### config.mk
export PLATFORM = asap7
export DESIGN_NAME = store_narrow
export DESIGN_NICKNAME = d
export VERILOG_FILES = /design/src/rtl/store_narrow.sv
export SDC_FILE = /design/constraint.sdc
export NUM_CORES = 1
export LEC_CHECK = 0
export BUFFER_PORTS_ARGS = -buffer_cell BUFx2_ASAP7_75t_R
export CORE_MARGIN = 2.5
export CORE_UTILIZATION = 40
export CORNER = TC
export CTS_CLUSTER_SIZE = 40
export DETAILED_ROUTE_END_ITERATION = 16
export PLACE_DENSITY = 0.78
export SLEW_MARGIN = 20
export SYNTH_ARGS = -nofsm -noshare
export SYNTH_HDL_FRONTEND = slang
export SYNTH_SLANG_ARGS = --single-unit
### constraint.sdc
# times in ps, capacitances in fF
create_clock -name clk -period 305 [get_ports clk]
set_input_delay 61 -clock clk [delete_from_list [all_inputs] [get_ports clk]]
set_output_delay 61 -clock clk [all_outputs]
set_load 1 [all_outputs]
### src/rtl/store_narrow.sv
`default_nettype none
// ============================================================================
// Module   : store_narrow
// Purpose  : Store-path narrowing unit. Takes a 32-bit register value and a
//            size/address from the MEM stage, replicates the value onto the
//            proper byte lanes, generates byte enables and performs a
//            request/grant write handshake with data memory. Misaligned and
//            illegal-size stores are rejected without touching memory, and a
//            memory that never grants is abandoned after TIMEOUT cycles.
// Ports    : clk, reset_n          - clock, async active-low reset
//            st_valid/st_ready     - store request handshake from pipeline
//            st_size/addr/data     - store size (00 B, 01 H, 10 W), address, data
//            mem_req/mem_gnt       - memory write request / grant
//            mem_addr/wdata/be     - word address, lane data, byte enables
//            done/err/err_code     - completion pulse and its status
//            store_count           - saturating count of successful stores
// Revision : 1.0 - initial release
// ============================================================================
module store_narrow #(
  parameter int TIMEOUT = 16,
  parameter int CNT_W   = 16
) (
  input  logic             clk,
  input  logic             reset_n,
  input  logic             st_valid,
  output logic             st_ready,
  input  logic [1:0]       st_size,
  input  logic [31:0]      st_addr,
  input  logic [31:0]      st_data,
  output logic             mem_req,
  input  logic             mem_gnt,
  output logic [31:0]      mem_addr,
  output logic [31:0]      mem_wdata,
  output logic [3:0]       mem_be,
  output logic             done,
  output logic             err,
  output logic [1:0]       err_code,
  output logic [CNT_W-1:0] store_count
);

  localparam logic [1:0] IDLE  = 2'd0;
  localparam logic [1:0] REQ   = 2'd1;
  localparam logic [1:0] FAULT = 2'd2;

  localparam logic [1:0] CODE_MISALIGN = 2'b01;
  localparam logic [1:0] CODE_ILLEGAL  = 2'b10;
  localparam logic [1:0] CODE_TIMEOUT  = 2'b11;

  // Last value of the wait counter before the store is abandoned.
  localparam logic [15:0] WAIT_LAST = 16'(TIMEOUT - 1);

  logic [1:0]  state;
  logic [1:0]  next_state;
  logic [15:0] wait_cnt;

  logic        accept;
  logic        size_bad;
  logic        misalign;
  logic        fault;
  logic        granted;
  logic        timed_out;
  logic [31:0] lane_wdata;
  logic [3:0]  lane_be;

  // --------------------------------------------------------------------------
  // Request decode
  // --------------------------------------------------------------------------
  assign accept    = st_valid && st_ready;
  assign size_bad  = (st_size == 2'b11);
  assign misalign  = ((st_size == 2'b01) && st_addr[0]) ||
                     ((st_size == 2'b10) && (st_addr[1:0] != 2'b00));
  assign fault     = size_bad || misalign;
  assign granted   = (state == REQ) && mem_gnt;
  // Grant takes priority: a grant on the final wait cycle is a success.
  assign timed_out = (state == REQ) && !mem_gnt && (wait_cnt == WAIT_LAST);

  // Lane replication and byte-enable generation.
  always_comb begin
    lane_wdata = st_data;
    lane_be    = 4'b1111;
    case (st_size)
      2'b00: begin
        lane_wdata = {4{st_data[7:0]}};
        lane_be    = 4'b0001 << st_addr[1:0];
      end
      2'b01: begin
        lane_wdata = {2{st_data[15:0]}};
        lane_be    = st_addr[1] ? 4'b1100 : 4'b0011;
      end
      default: begin
        lane_wdata = st_data;
        lane_be    = 4'b1111;
      end
    endcase
  end

  // --------------------------------------------------------------------------
  // FSM: state register
  // --------------------------------------------------------------------------
  always_ff @(posedge clk or negedge reset_n) begin
    if (!reset_n) begin
      state <= IDLE;
    end else begin
      state <= next_state;
    end
  end

  // FSM: next-state logic
  always_comb begin
    next_state = state;
    case (state)
      IDLE: begin
        if (accept) begin
          next_state = fault ? FAULT : REQ;
        end
      end
      REQ: begin
        if (granted || timed_out) begin
          next_state = IDLE;
        end
      end
      FAULT:   next_state = IDLE;
      default: next_state = IDLE;
    endcase
  end

  // FSM: outputs decoded from state
  always_comb begin
    st_ready = (state == IDLE);
    mem_req  = (state == REQ);
  end

  // --------------------------------------------------------------------------
  // Datapath: write-port registers, status pulses, counters
  // --------------------------------------------------------------------------
  always_ff @(posedge clk or negedge reset_n) begin
    if (!reset_n) begin
      mem_addr    <= 32'd0;
      mem_wdata   <= 32'd0;
      mem_be      <= 4'd0;
      done        <= 1'b0;
      err         <= 1'b0;
      err_code    <= 2'b00;
      store_count <= '0;
      wait_cnt    <= 16'd0;
    end else begin
      // Status outputs are single-cycle pulses unless set below.
      done     <= 1'b0;
      err      <= 1'b0;
      err_code <= 2'b00;

      if (accept) begin
        mem_addr  <= {st_addr[31:2], 2'b00};
        mem_wdata <= lane_wdata;
        // Rejected stores never reach memory, so no lanes are enabled.
        mem_be    <= fault ? 4'b0000 : lane_be;
        wait_cnt  <= 16'd0;
        if (fault) begin
          done     <= 1'b1;
          err      <= 1'b1;
          err_code <= size_bad ? CODE_ILLEGAL : CODE_MISALIGN;
        end
      end else if (granted) begin
        done <= 1'b1;
        if (store_count != {CNT_W{1'b1}}) begin
          store_count <= store_count + CNT_W'(1);
        end
      end else if (timed_out) begin
        done     <= 1'b1;
        err      <= 1'b1;
        err_code <= CODE_TIMEOUT;
      end else if (state == REQ) begin
        wait_cnt <= wait_cnt + 16'd1;
      end
    end
  end

endmodule
`default_nettype wire

==> results.json, run 1 <==
{
  "status": "finished clean",
  "fmax_mhz": 3380,
  "crit_path_end_kind": "flop",
  "drtIter0Drc": 141,
  "wl_um": 1890,
  "slew_violations": 0,
  "top_layer": "M5",
  "vias_per_cell": 6.21,
  "drc_errors": 0,
  "multi_input_area_um2": 29.2,
  "cts-root-buf": "BUFx4",
  "ant_nets": 0,
  "power.leakage_nw": 67.4,
  "nNetsFinal": 867,
  "critical_path_class": "flop to flop",
  "maxSlewHeadroom": 0.476,
  "finalSetupViolCount": 0,
  "fin_crit_sh": 0.970,
  "syn2layout_area_growth_pct": 27.5,
  "fin_cells": 902,
  "ys.warnings.count": 1,
  "clk_latency_ps": 67,
  "finalCriticalPeriod_ps": 296,
  "cts.reportedPaths.clkPinSlew_ps": 33,
  "die_area_um2": 351,
  "synth_cell_type_count": 32,
  "syn_area_um2": 75.5,
  "ios": 160,
  "syn_area_per_cell_um2": 0.142,
  "grt_max_degree": 59,
  "cp_max_fo": 6,
  "seq_area_um2": 39.4,
  "ir_drop_mv": 2.79,
  "ys_seq_area_frac": 0.522,
  "gp_congestion": 0.555,
  "critPathLaunchType": "flop",
  "postCtsSetupRepairBufs": 0,
  "grt_pass1_vias": 4979,
  "grt_remaining_overflow": 0,
  "num_rows": 50,
  "cts_tree": "built",
  "p_per_area_mw_per_mm2": 10900,
  "rsz0062_at_grt": "false",
  "start_util": 0.409,
  "drive_above_1_share": 0.389,
  "total_power_mw": 1.05,
  "chipWidth_um": 18.7,
  "diodes": 0,
  "drv_cap": 0,
  "nFillCells": 1005,
  "netlist_instances": 531,
  "wl_m3_um": 797,
  "hp-class": "input pin to asynchronous set/reset pin",
  "ys_ff_latch": 104,
  "via_count": 5602,
  "grt_usage": 0.0633,
  "critPathRequiredTime_ps": 355,
  "hpwl_um": 1490,
  "cp.arrival_ps": 346,
  "async_reset_ff_frac": 1.00,
  "synth-main-ff-cell": "DFFASRHQNx1",
  "skew_ps": 4.74,
  "tightest_slew_ps": 168,
  "setup_tns_ps": 0,
  "dp_cells": 885,
  "wl_per_cell_um": 2.10,
  "hold_slack_ps": 15.9,
  "clkSinkCount": 104,
  "h-tree-depth": 3,
  "final_util": 0.522,
  "die_h_um": 18.7,
  "drtPass1Iterations": 4,
  "hold_viol": 0,
  "port_buffers": 157,
  "clock_path_buffers": 2,
  "numCtsBuffers": 9,
  "wl_m2_um": 709,
  "coreArea_um2": 184,
  "grt_pass1_wl_um": 2800,
  "dr_wl_m4_um": 204
}
## kinds of logic after synthesis
group,count (synthesis),synth area share
flops,104,0.522
simple gates,157,0.190
compound gates,119,0.164
other cells,2,0.00116
xor+xnor,15,0.0321
buf+inv,134,0.0906
## where the power goes
group | leakage (nW) | switching, mW | total (mW) | internal (mW)
Clock | 2.04 | 0.142 | 0.222 | 0.0801
Sequential | 17.6 | 0.0358 | 0.460 | 0.424
Combinational | 47.8 | 0.184 | 0.371 | 0.186
Total | 67.4 | 0.362 | 1.05 | 0.690
## synthesized netlist by cell type, types with 8 or more instances
| cell | instances | area [um2] |
|---|---|---|
| AND2x2 | 50 | 4.37 |
| BUFx2 | 26 | 1.90 |
| OA21x2 | 10 | 1.02 |
| NAND2x1 | 17 | 1.49 |
| XNOR2x2 | 13 | 2.08 |
| OAI21x1 | 9 | 1.05 |
| AO222x2 | 8 | 1.40 |
| OR2x2 | 16 | 1.40 |
| OA211x2 | 14 | 1.63 |
| OR4x1 | 11 | 1.12 |
| DFFASRHQNx1 | 104 | 39.4 |
| AND3x1 | 12 | 1.05 |
| INVx1 | 105 | 4.59 |
| OR3x1 | 21 | 1.84 |
| AOI21x1 | 11 | 1.28 |
| AO21x1 | 64 | 5.60 |
| AND4x1 | 9 | 0.919 |
| NOR2x1 | 14 | 1.22 |
## per-stage QoR
stage,worst slack (ps),cell area (um2)
2_1_floorplan,-17.6,80.1
3_3_place_gp,-1.70,94.5
3_5_place_dp,-5.75,94.5
4_1_cts,5.16,96.2
5_1_grt,1.73,96.3
6_report,9.14,96.3
## final cells by class
cell class	count	area share
Multi-Input combinational cell	291	0.304
Clock inverter	5	0.00500
Sequential cell	104	0.409
Tap cell	100	0.0303
Clock buffer	11	0.0124
Timing Repair Buffer	180	0.143
Tie cell	106	0.0482
Inverter	105	0.0477
## critical path, stage by stage (launching register included)
cell and delay [ps]:
DFFASRHQNx1 65, OR4x1 44, OR5x1 50, BUFx6f 24, OR4x2 54, OAI21x1 15
AND3x1 25
## what timing repair did
| item | CTS | global route |
|---|---|---|
| setup endpoints to repair | 7 | 5 |
| gates resized for setup | 2 | 0 |
| hold buffers | 0 | 1 |
| pin swaps | 1 | 1 |
| endpoints found under the hold margin | 0 | 1 |
## path summary, 6_finish.rpt
kind                                            from                           to  slack (ps)  cells past startpoint
max reg2reg                  wait_cnt[0]$_DFFE_PN0P_     wait_cnt[15]$_DFFE_PN0P_           9                      6
min                                          reset_n      mem_addr[3]$_DFFE_PN0P_          16                      2
min reg2reg                mem_wdata[22]$_DFFE_PN0P_    mem_wdata[22]$_DFFE_PN0P_          56                      1
max in group asynchronous                    reset_n  store_count[14]$_DFFE_PN0P_         185                      3
min in group clk                          st_addr[3]      mem_addr[3]$_DFFE_PN0P_          23                      3
max                          wait_cnt[0]$_DFFE_PN0P_     wait_cnt[15]$_DFFE_PN0P_           9                      6
## state kept, by name, indices dropped and copies added (netlist names)
signal,flops
mem_wdata,32
mem_addr,30
store_count,16
wait_cnt,16
mem_be,4
err_code,2
state,2
done,1
err,1
## cell usage in the layout, fill, tap and decap left out, types with 2 or more instances in the layout
master       instances
OA21x2              10
INVx1              105
INVx6                2
TIELOx1              2
BUFx2              158
BUFx6f               6
NOR3x1               2
AO222x2              8
AND4x1               9
AND3x1              12
AOI21x1             11
NOR2x1              14
AND2x2              50
OR2x2               16
OR3x1               21
BUFx3               17
AO32x1               2
INVx3                2
XNOR2x2             13
TIEHIx1            104
BUFx4                9
DFFASRHQNx1        104
OA211x2             14
OAI21x1              9
AO21x1              64
OR4x1               11
NAND2x1             16
## metal layers
metal  GRT usage  vias up
M3         0.110      361
M6             0        0
M4        0.0264      119
M1             -     2132
M5        0.0375        0
M2         0.140     2990
M7             0        -
Note: power is estimated with default switching activity, not from simulation.
==> run 2, diff against run 1 <==
--- a/config.mk
+++ b/config.mk
@@ -7,11 +7,11 @@
 export LEC_CHECK = 0
 export BUFFER_PORTS_ARGS = -buffer_cell BUFx2_ASAP7_75t_R
 export CORE_MARGIN = 2.5
-export CORE_UTILIZATION = 40
+export CORE_UTILIZATION = 45
 export CORNER = TC
 export CTS_CLUSTER_SIZE = 40
 export DETAILED_ROUTE_END_ITERATION = 16
-export PLACE_DENSITY = 0.78
+export PLACE_DENSITY = 0.84
 export SLEW_MARGIN = 20
 export SYNTH_ARGS = -nofsm -noshare
 export SYNTH_HDL_FRONTEND = slang
==> results.json, run 2 (synthesis results as in run 1) <==
{
  "status": "finished clean",
  "crit_slowest_cell": "DFFASRHQNx1",
  "chipWidth_um": 18.0,
  "largest_reg_flops": 32,
  "pre_cts_slack_ps": -3.33,
  "ff2ff_path_depth": 6,
  "tightest_slew_ps": 137,
  "maxSlewHeadroom": 0.572,
  "drive_above_1_share": 0.388,
  "skew_ps": 6.28,
  "die_h_um": 18.0,
  "hold_viol": 0,
  "grt_usage": 0.0684,
  "wl_um": 1860,
  "diodes": 0,
  "hold_slack_ps": 16.5,
  "slew_violations": 0,
  "cp.arrival_ps": 347,
  "clkSinkCount": 104,
  "fin_area_um2": 96.5,
  "crit_path_cell_trace": "OR4x1, OR5x1, BUFx6f, OR4x2, OAI21x1, AND3x1",
  "hpwl_um": 1480,
  "grt_remaining_overflow": 0,
  "grt_pass1_vias": 5216,
  "grt_max_degree": 56,
  "num_rows": 47,
  "port_buffers": 157,
  "clock_path_buffers": 2,
  "gp_congestion": 0.570,
  "regMostFlops": "mem_wdata",
  "numCtsBuffers": 9,
  "placed_area_um2": 94.2,
  "drc_errors": 0,
  "coreArea_um2": 164,
  "fmax_mhz": 3360,
  "drtPass1Iterations": 4,
  "cts.reportedPaths.clkPinSlew_ps": 33,
  "cts-root-buf": "BUFx4",
  "vias_per_cell": 6.41,
  "drtIter0Drc": 178,
  "critical_path_class": "flop to flop",
  "cts_tree": "built",
  "postCtsSetupRepairBufs": 0,
  "hp-class": "input pin to asynchronous set/reset pin",
  "start_util": 0.461,
  "nNetsFinal": 866,
  "ios": 160,
  "p_per_area_mw_per_mm2": 10900,
  "final_common_cell": "BUFx2",
  "rsz0062_at_grt": "false",
  "final_cell_mix": "BUFx2 (157), INVx1 (105), DFFASRHQNx1 (104), TIEHIx1 (104), AO21x1 (64)",
  "cp_max_fo": 6,
  "ant_nets": 0,
  "power.leakage_nw": 67.3,
  "finalCriticalPeriod_ps": 298,
  "syn2layout_area_growth_pct": 27.8,
  "fin_crit_sh": 0.977,
  "drv_cap": 0,
  "via_count": 5740,
  "ir_drop_mv": 3.04,
  "critPathRequiredTime_ps": 354,
  "wl_per_cell_um": 2.08,
  "setup_slack_ps": 7.11,
  "top_regs": "mem_wdata (32), mem_addr (30)",
  "grt_pass1_wl_um": 2810,
  "h-tree-depth": 3,
  "nFillCells": 883,
  "critPathLaunchType": "flop",
  "critical_path.max_stage_delay_ps": 66,
  "die_area_um2": 322,
  "clk_latency_ps": 68,
  "finalSetupViolCount": 0,
  "crit_path_end_kind": "flop"
}
-- run 2: cell type report --
type                            instances  area (um2)  share of cell area
Tap cell                               94        2.74              0.0284
Clock buffer                           10        1.09              0.0113
Clock inverter                          6        1.04              0.0107
Multi-Input combinational cell        291        29.2               0.303
Timing Repair Buffer                  179        13.7               0.142
Inverter                              105        4.59              0.0476
Sequential cell                       104        39.4               0.409
Tie cell                              106        4.64              0.0481
-- run 2: final timing paths --
kind                                           startpoint                         to  slack (ps)
worst min-delay path                              reset_n   mem_addr[10]$_DFFE_PN0P_          17
worst max-delay path              wait_cnt[2]$_DFFE_PN0P_   wait_cnt[15]$_DFFE_PN0P_           7
max in group asynchronous                         reset_n   mem_wdata[9]$_DFFE_PN0P_         178
worst max register to register    wait_cnt[2]$_DFFE_PN0P_   wait_cnt[15]$_DFFE_PN0P_           7
worst min register to register  mem_wdata[20]$_DFFE_PN0P_  mem_wdata[20]$_DFFE_PN0P_          56
min in group clk                               st_addr[2]    mem_addr[2]$_DFFE_PN0P_          23
-- run 2: critical path: cells and delay by family (launching register included) --
kind | cells | cell delay [ps]
AO/OA/AOI/OAI | 1 | 16
buffers and inverters | 1 | 24
flip-flops | 1 | 66
AND/OR/NAND/NOR | 4 | 173
-- run 2: power breakdown --
| group | switching, mW | total (mW) | leakage, nW | internal (mW) |
|---|---|---|---|---|
| Combinational | 0.184 | 0.370 | 47.6 | 0.185 |
| Clock | 0.146 | 0.223 | 2.07 | 0.0774 |
| Sequential | 0.0365 | 0.460 | 17.6 | 0.424 |
-- run 2: through the flow --
stage               setup TNS (ps)  total power [mW]  instances   util
floorplan                    -79.0             0.695        635      -
global placement           -0.0604             0.841        878  0.575
detailed placement           -12.5             0.847        878  0.575
CTS                              0              1.06        894  0.589
global route                     0              1.10        895  0.589
finish                           0              1.05        895  0.589
-- run 2: per-layer routing --
metal,global-route usage,routed length (um)
M2,0.143,643
M3,0.126,824
M4,0.0257,201
M5,0.0436,191
M6,0,0
M7,0,0
-- run 2: repair_timing --
item / in CTS / in global routing
resized for setup: 2 / 0
pin swaps: 1 / 1
endpoints found under the setup margin: 6 / 6
hold buffers: 0 / 1
endpoints found under the hold margin: 0 / 2
==> run 3, diff against run 2 <==
--- a/config.mk
+++ b/config.mk
@@ -12,6 +12,7 @@
 export CTS_CLUSTER_SIZE = 40
 export DETAILED_ROUTE_END_ITERATION = 16
 export PLACE_DENSITY = 0.84
+export REMOVE_ABC_BUFFERS = 1
 export SLEW_MARGIN = 20
 export SYNTH_ARGS = -nofsm -noshare
 export SYNTH_HDL_FRONTEND = slang
==> results.json, run 3 (synthesis results as in run 1) <==
{
  "fin_cells": 899,
  "wl_um": 1830,
  "pre_cts_slack_ps": -5.83,
  "grt_remaining_overflow": 0,
  "finalSetupViolCount": 0,
  "cts-root-buf": "BUFx4",
  "dp_cells": 880,
  "syn2layout_area_growth_pct": 28.0,
  "cp_max_fo": 5,
  "port_buffers": 157,
  "drv_cap": 0,
  "num_rows": 47,
  "reg2reg_to": "wait_cnt[13]$_DFFE_PN0P_",
  "ir_drop_mv": 3.21,
  "ios": 160,
  "largest_reg_flops": 32,
  "h-tree-depth": 3,
  "clock_path_buffers": 2,
  "hold_viol": 0,
  "nFillCells": 885,
  "clkSinkCount": 104,
  "maxSlewHeadroom": 0.630,
  "vias_per_cell": 6.37,
  "setup_tns_ps": 0,
  "clk_latency_ps": 66,
  "final_cell_mix": "BUFx2 (159), INVx1 (105), DFFASRHQNx1 (104), TIEHIx1 (104), AO21x1 (64)",
  "nNetsFinal": 871,
  "cts.reportedPaths.clkPinSlew_ps": 29,
  "critPathLaunchType": "flop",
  "critical_path_class": "flop to flop",
  "slew_violations": 0,
  "dr_wl_m4_um": 229,
  "chipWidth_um": 18.0,
  "drtIter0Drc": 194,
  "hp-class": "input pin to asynchronous set/reset pin",
  "top_regs": "mem_wdata (32), mem_addr (30)",
  "regMostFlops": "mem_wdata",
  "status": "finished clean",
  "ff2ff_setup_slack_ps": 5,
  "ant_nets": 0,
  "critPathRequiredTime_ps": 353,
  "p_per_area_mw_per_mm2": 11000,
  "wl_per_cell_um": 2.03,
  "start_util": 0.461,
  "tightest_slew_ps": 118,
  "crit-reg2reg-launch": "wait_cnt[0]$_DFFE_PN0P_",
  "drc_errors": 0,
  "hpwl_um": 1440,
  "die_h_um": 18.0,
  "wl_m3_um": 808,
  "rsz0062_at_grt": "false",
  "gp_congestion": 0.556,
  "ff2ff_path_depth": 5,
  "fin_area_um2": 96.6,
  "final_common_cell": "BUFx2",
  "via_count": 5731,
  "grt_max_degree": 59,
  "coreArea_um2": 164,
  "finalCriticalPeriod_ps": 300,
  "fmax_mhz": 3340,
  "setup_slack_ps": 5.32,
  "hold_slack_ps": 16.8,
  "diodes": 0,
  "cp.arrival_ps": 348,
  "grt_pass1_wl_um": 2750,
  "crit_path_end_kind": "flop",
  "drive_above_1_share": 0.390,
  "cts_tree": "built",
  "wl_m2_um": 644,
  "placed_area_um2": 94.4,
  "die_area_um2": 322,
  "fin_crit_sh": 0.983,
  "drtPass1Iterations": 4,
  "numCtsBuffers": 9,
  "skew_ps": 4.43,
  "grt_usage": 0.0667,
  "grt_pass1_vias": 5210,
  "power.leakage_nw": 68.1
}
run 3: stage by stage:
stage          total power, mW   util
3_3_place_gp             0.842  0.577
4_1_cts                   1.07  0.588
3_5_place_dp             0.846  0.577
5_1_grt                   1.10  0.590
2_1_floorplan            0.686      -
6_report                  1.06  0.590
run 3: metal layers:
metal	GRT usage	part of all wire	vias up
M1	-	-	2143
M5	0.0344	0.079	0
M3	0.123	0.44	380
M7	0	0	-
M2	0.138	0.35	3088
M4	0.0341	0.13	120
M6	0	0	0
run 3: worst max-delay path by stage:
stage                                    end                     from
detailed placement  wait_cnt[13]$_DFFE_PN0P_  wait_cnt[3]$_DFFE_PN0P_
global placement    wait_cnt[10]$_DFFE_PN0P_  wait_cnt[3]$_DFFE_PN0P_
finish              wait_cnt[13]$_DFFE_PN0P_  wait_cnt[0]$_DFFE_PN0P_
global route        wait_cnt[13]$_DFFE_PN0P_  wait_cnt[0]$_DFFE_PN0P_
floorplan                     done$_DFF_PN0_     state[1]$_DFFE_PN0P_
CTS                 wait_cnt[13]$_DFFE_PN0P_  wait_cnt[3]$_DFFE_PN0P_
run 3: power breakdown:
part / switching [mW] / total [mW] / internal [mW] / leakage (nW)
registers: 0.0357 / 0.460 / 0.424 / 17.6
clock network: 0.126 / 0.229 / 0.103 / 2.23
logic: 0.184 / 0.372 / 0.188 / 48.3
run 3: cell type report:
cell class	instances	area, um2	share of cell area
inverters	105	4.59	0.0475
tie cells	106	4.64	0.0480
clock buffers	14	1.68	0.0174
repair buffers	183	14.1	0.146
multi-input cells	292	29.3	0.304
clock inverters	1	0.0875	0.000905
well taps	94	2.74	0.0284
flip-flops and latches	104	39.4	0.408
run 3: timing repair:
action | in CTS | in global routing
pin swaps | 1 | 3
hold buffers | 0 | 1
gates resized for setup | 2 | 0
endpoints found under the hold margin | 0 | 2
setup buffers | 0 | 2
gates cloned | 0 | 1
setup endpoints to repair | 6 | 2
run 3: critical path, cell delays in order, from the launching register on:
cell         delay [ps]
DFFASRHQNx1          64
OR4x1                44
OR5x1                56
OR5x2                74
OAI21x1              16
OA211x2              28
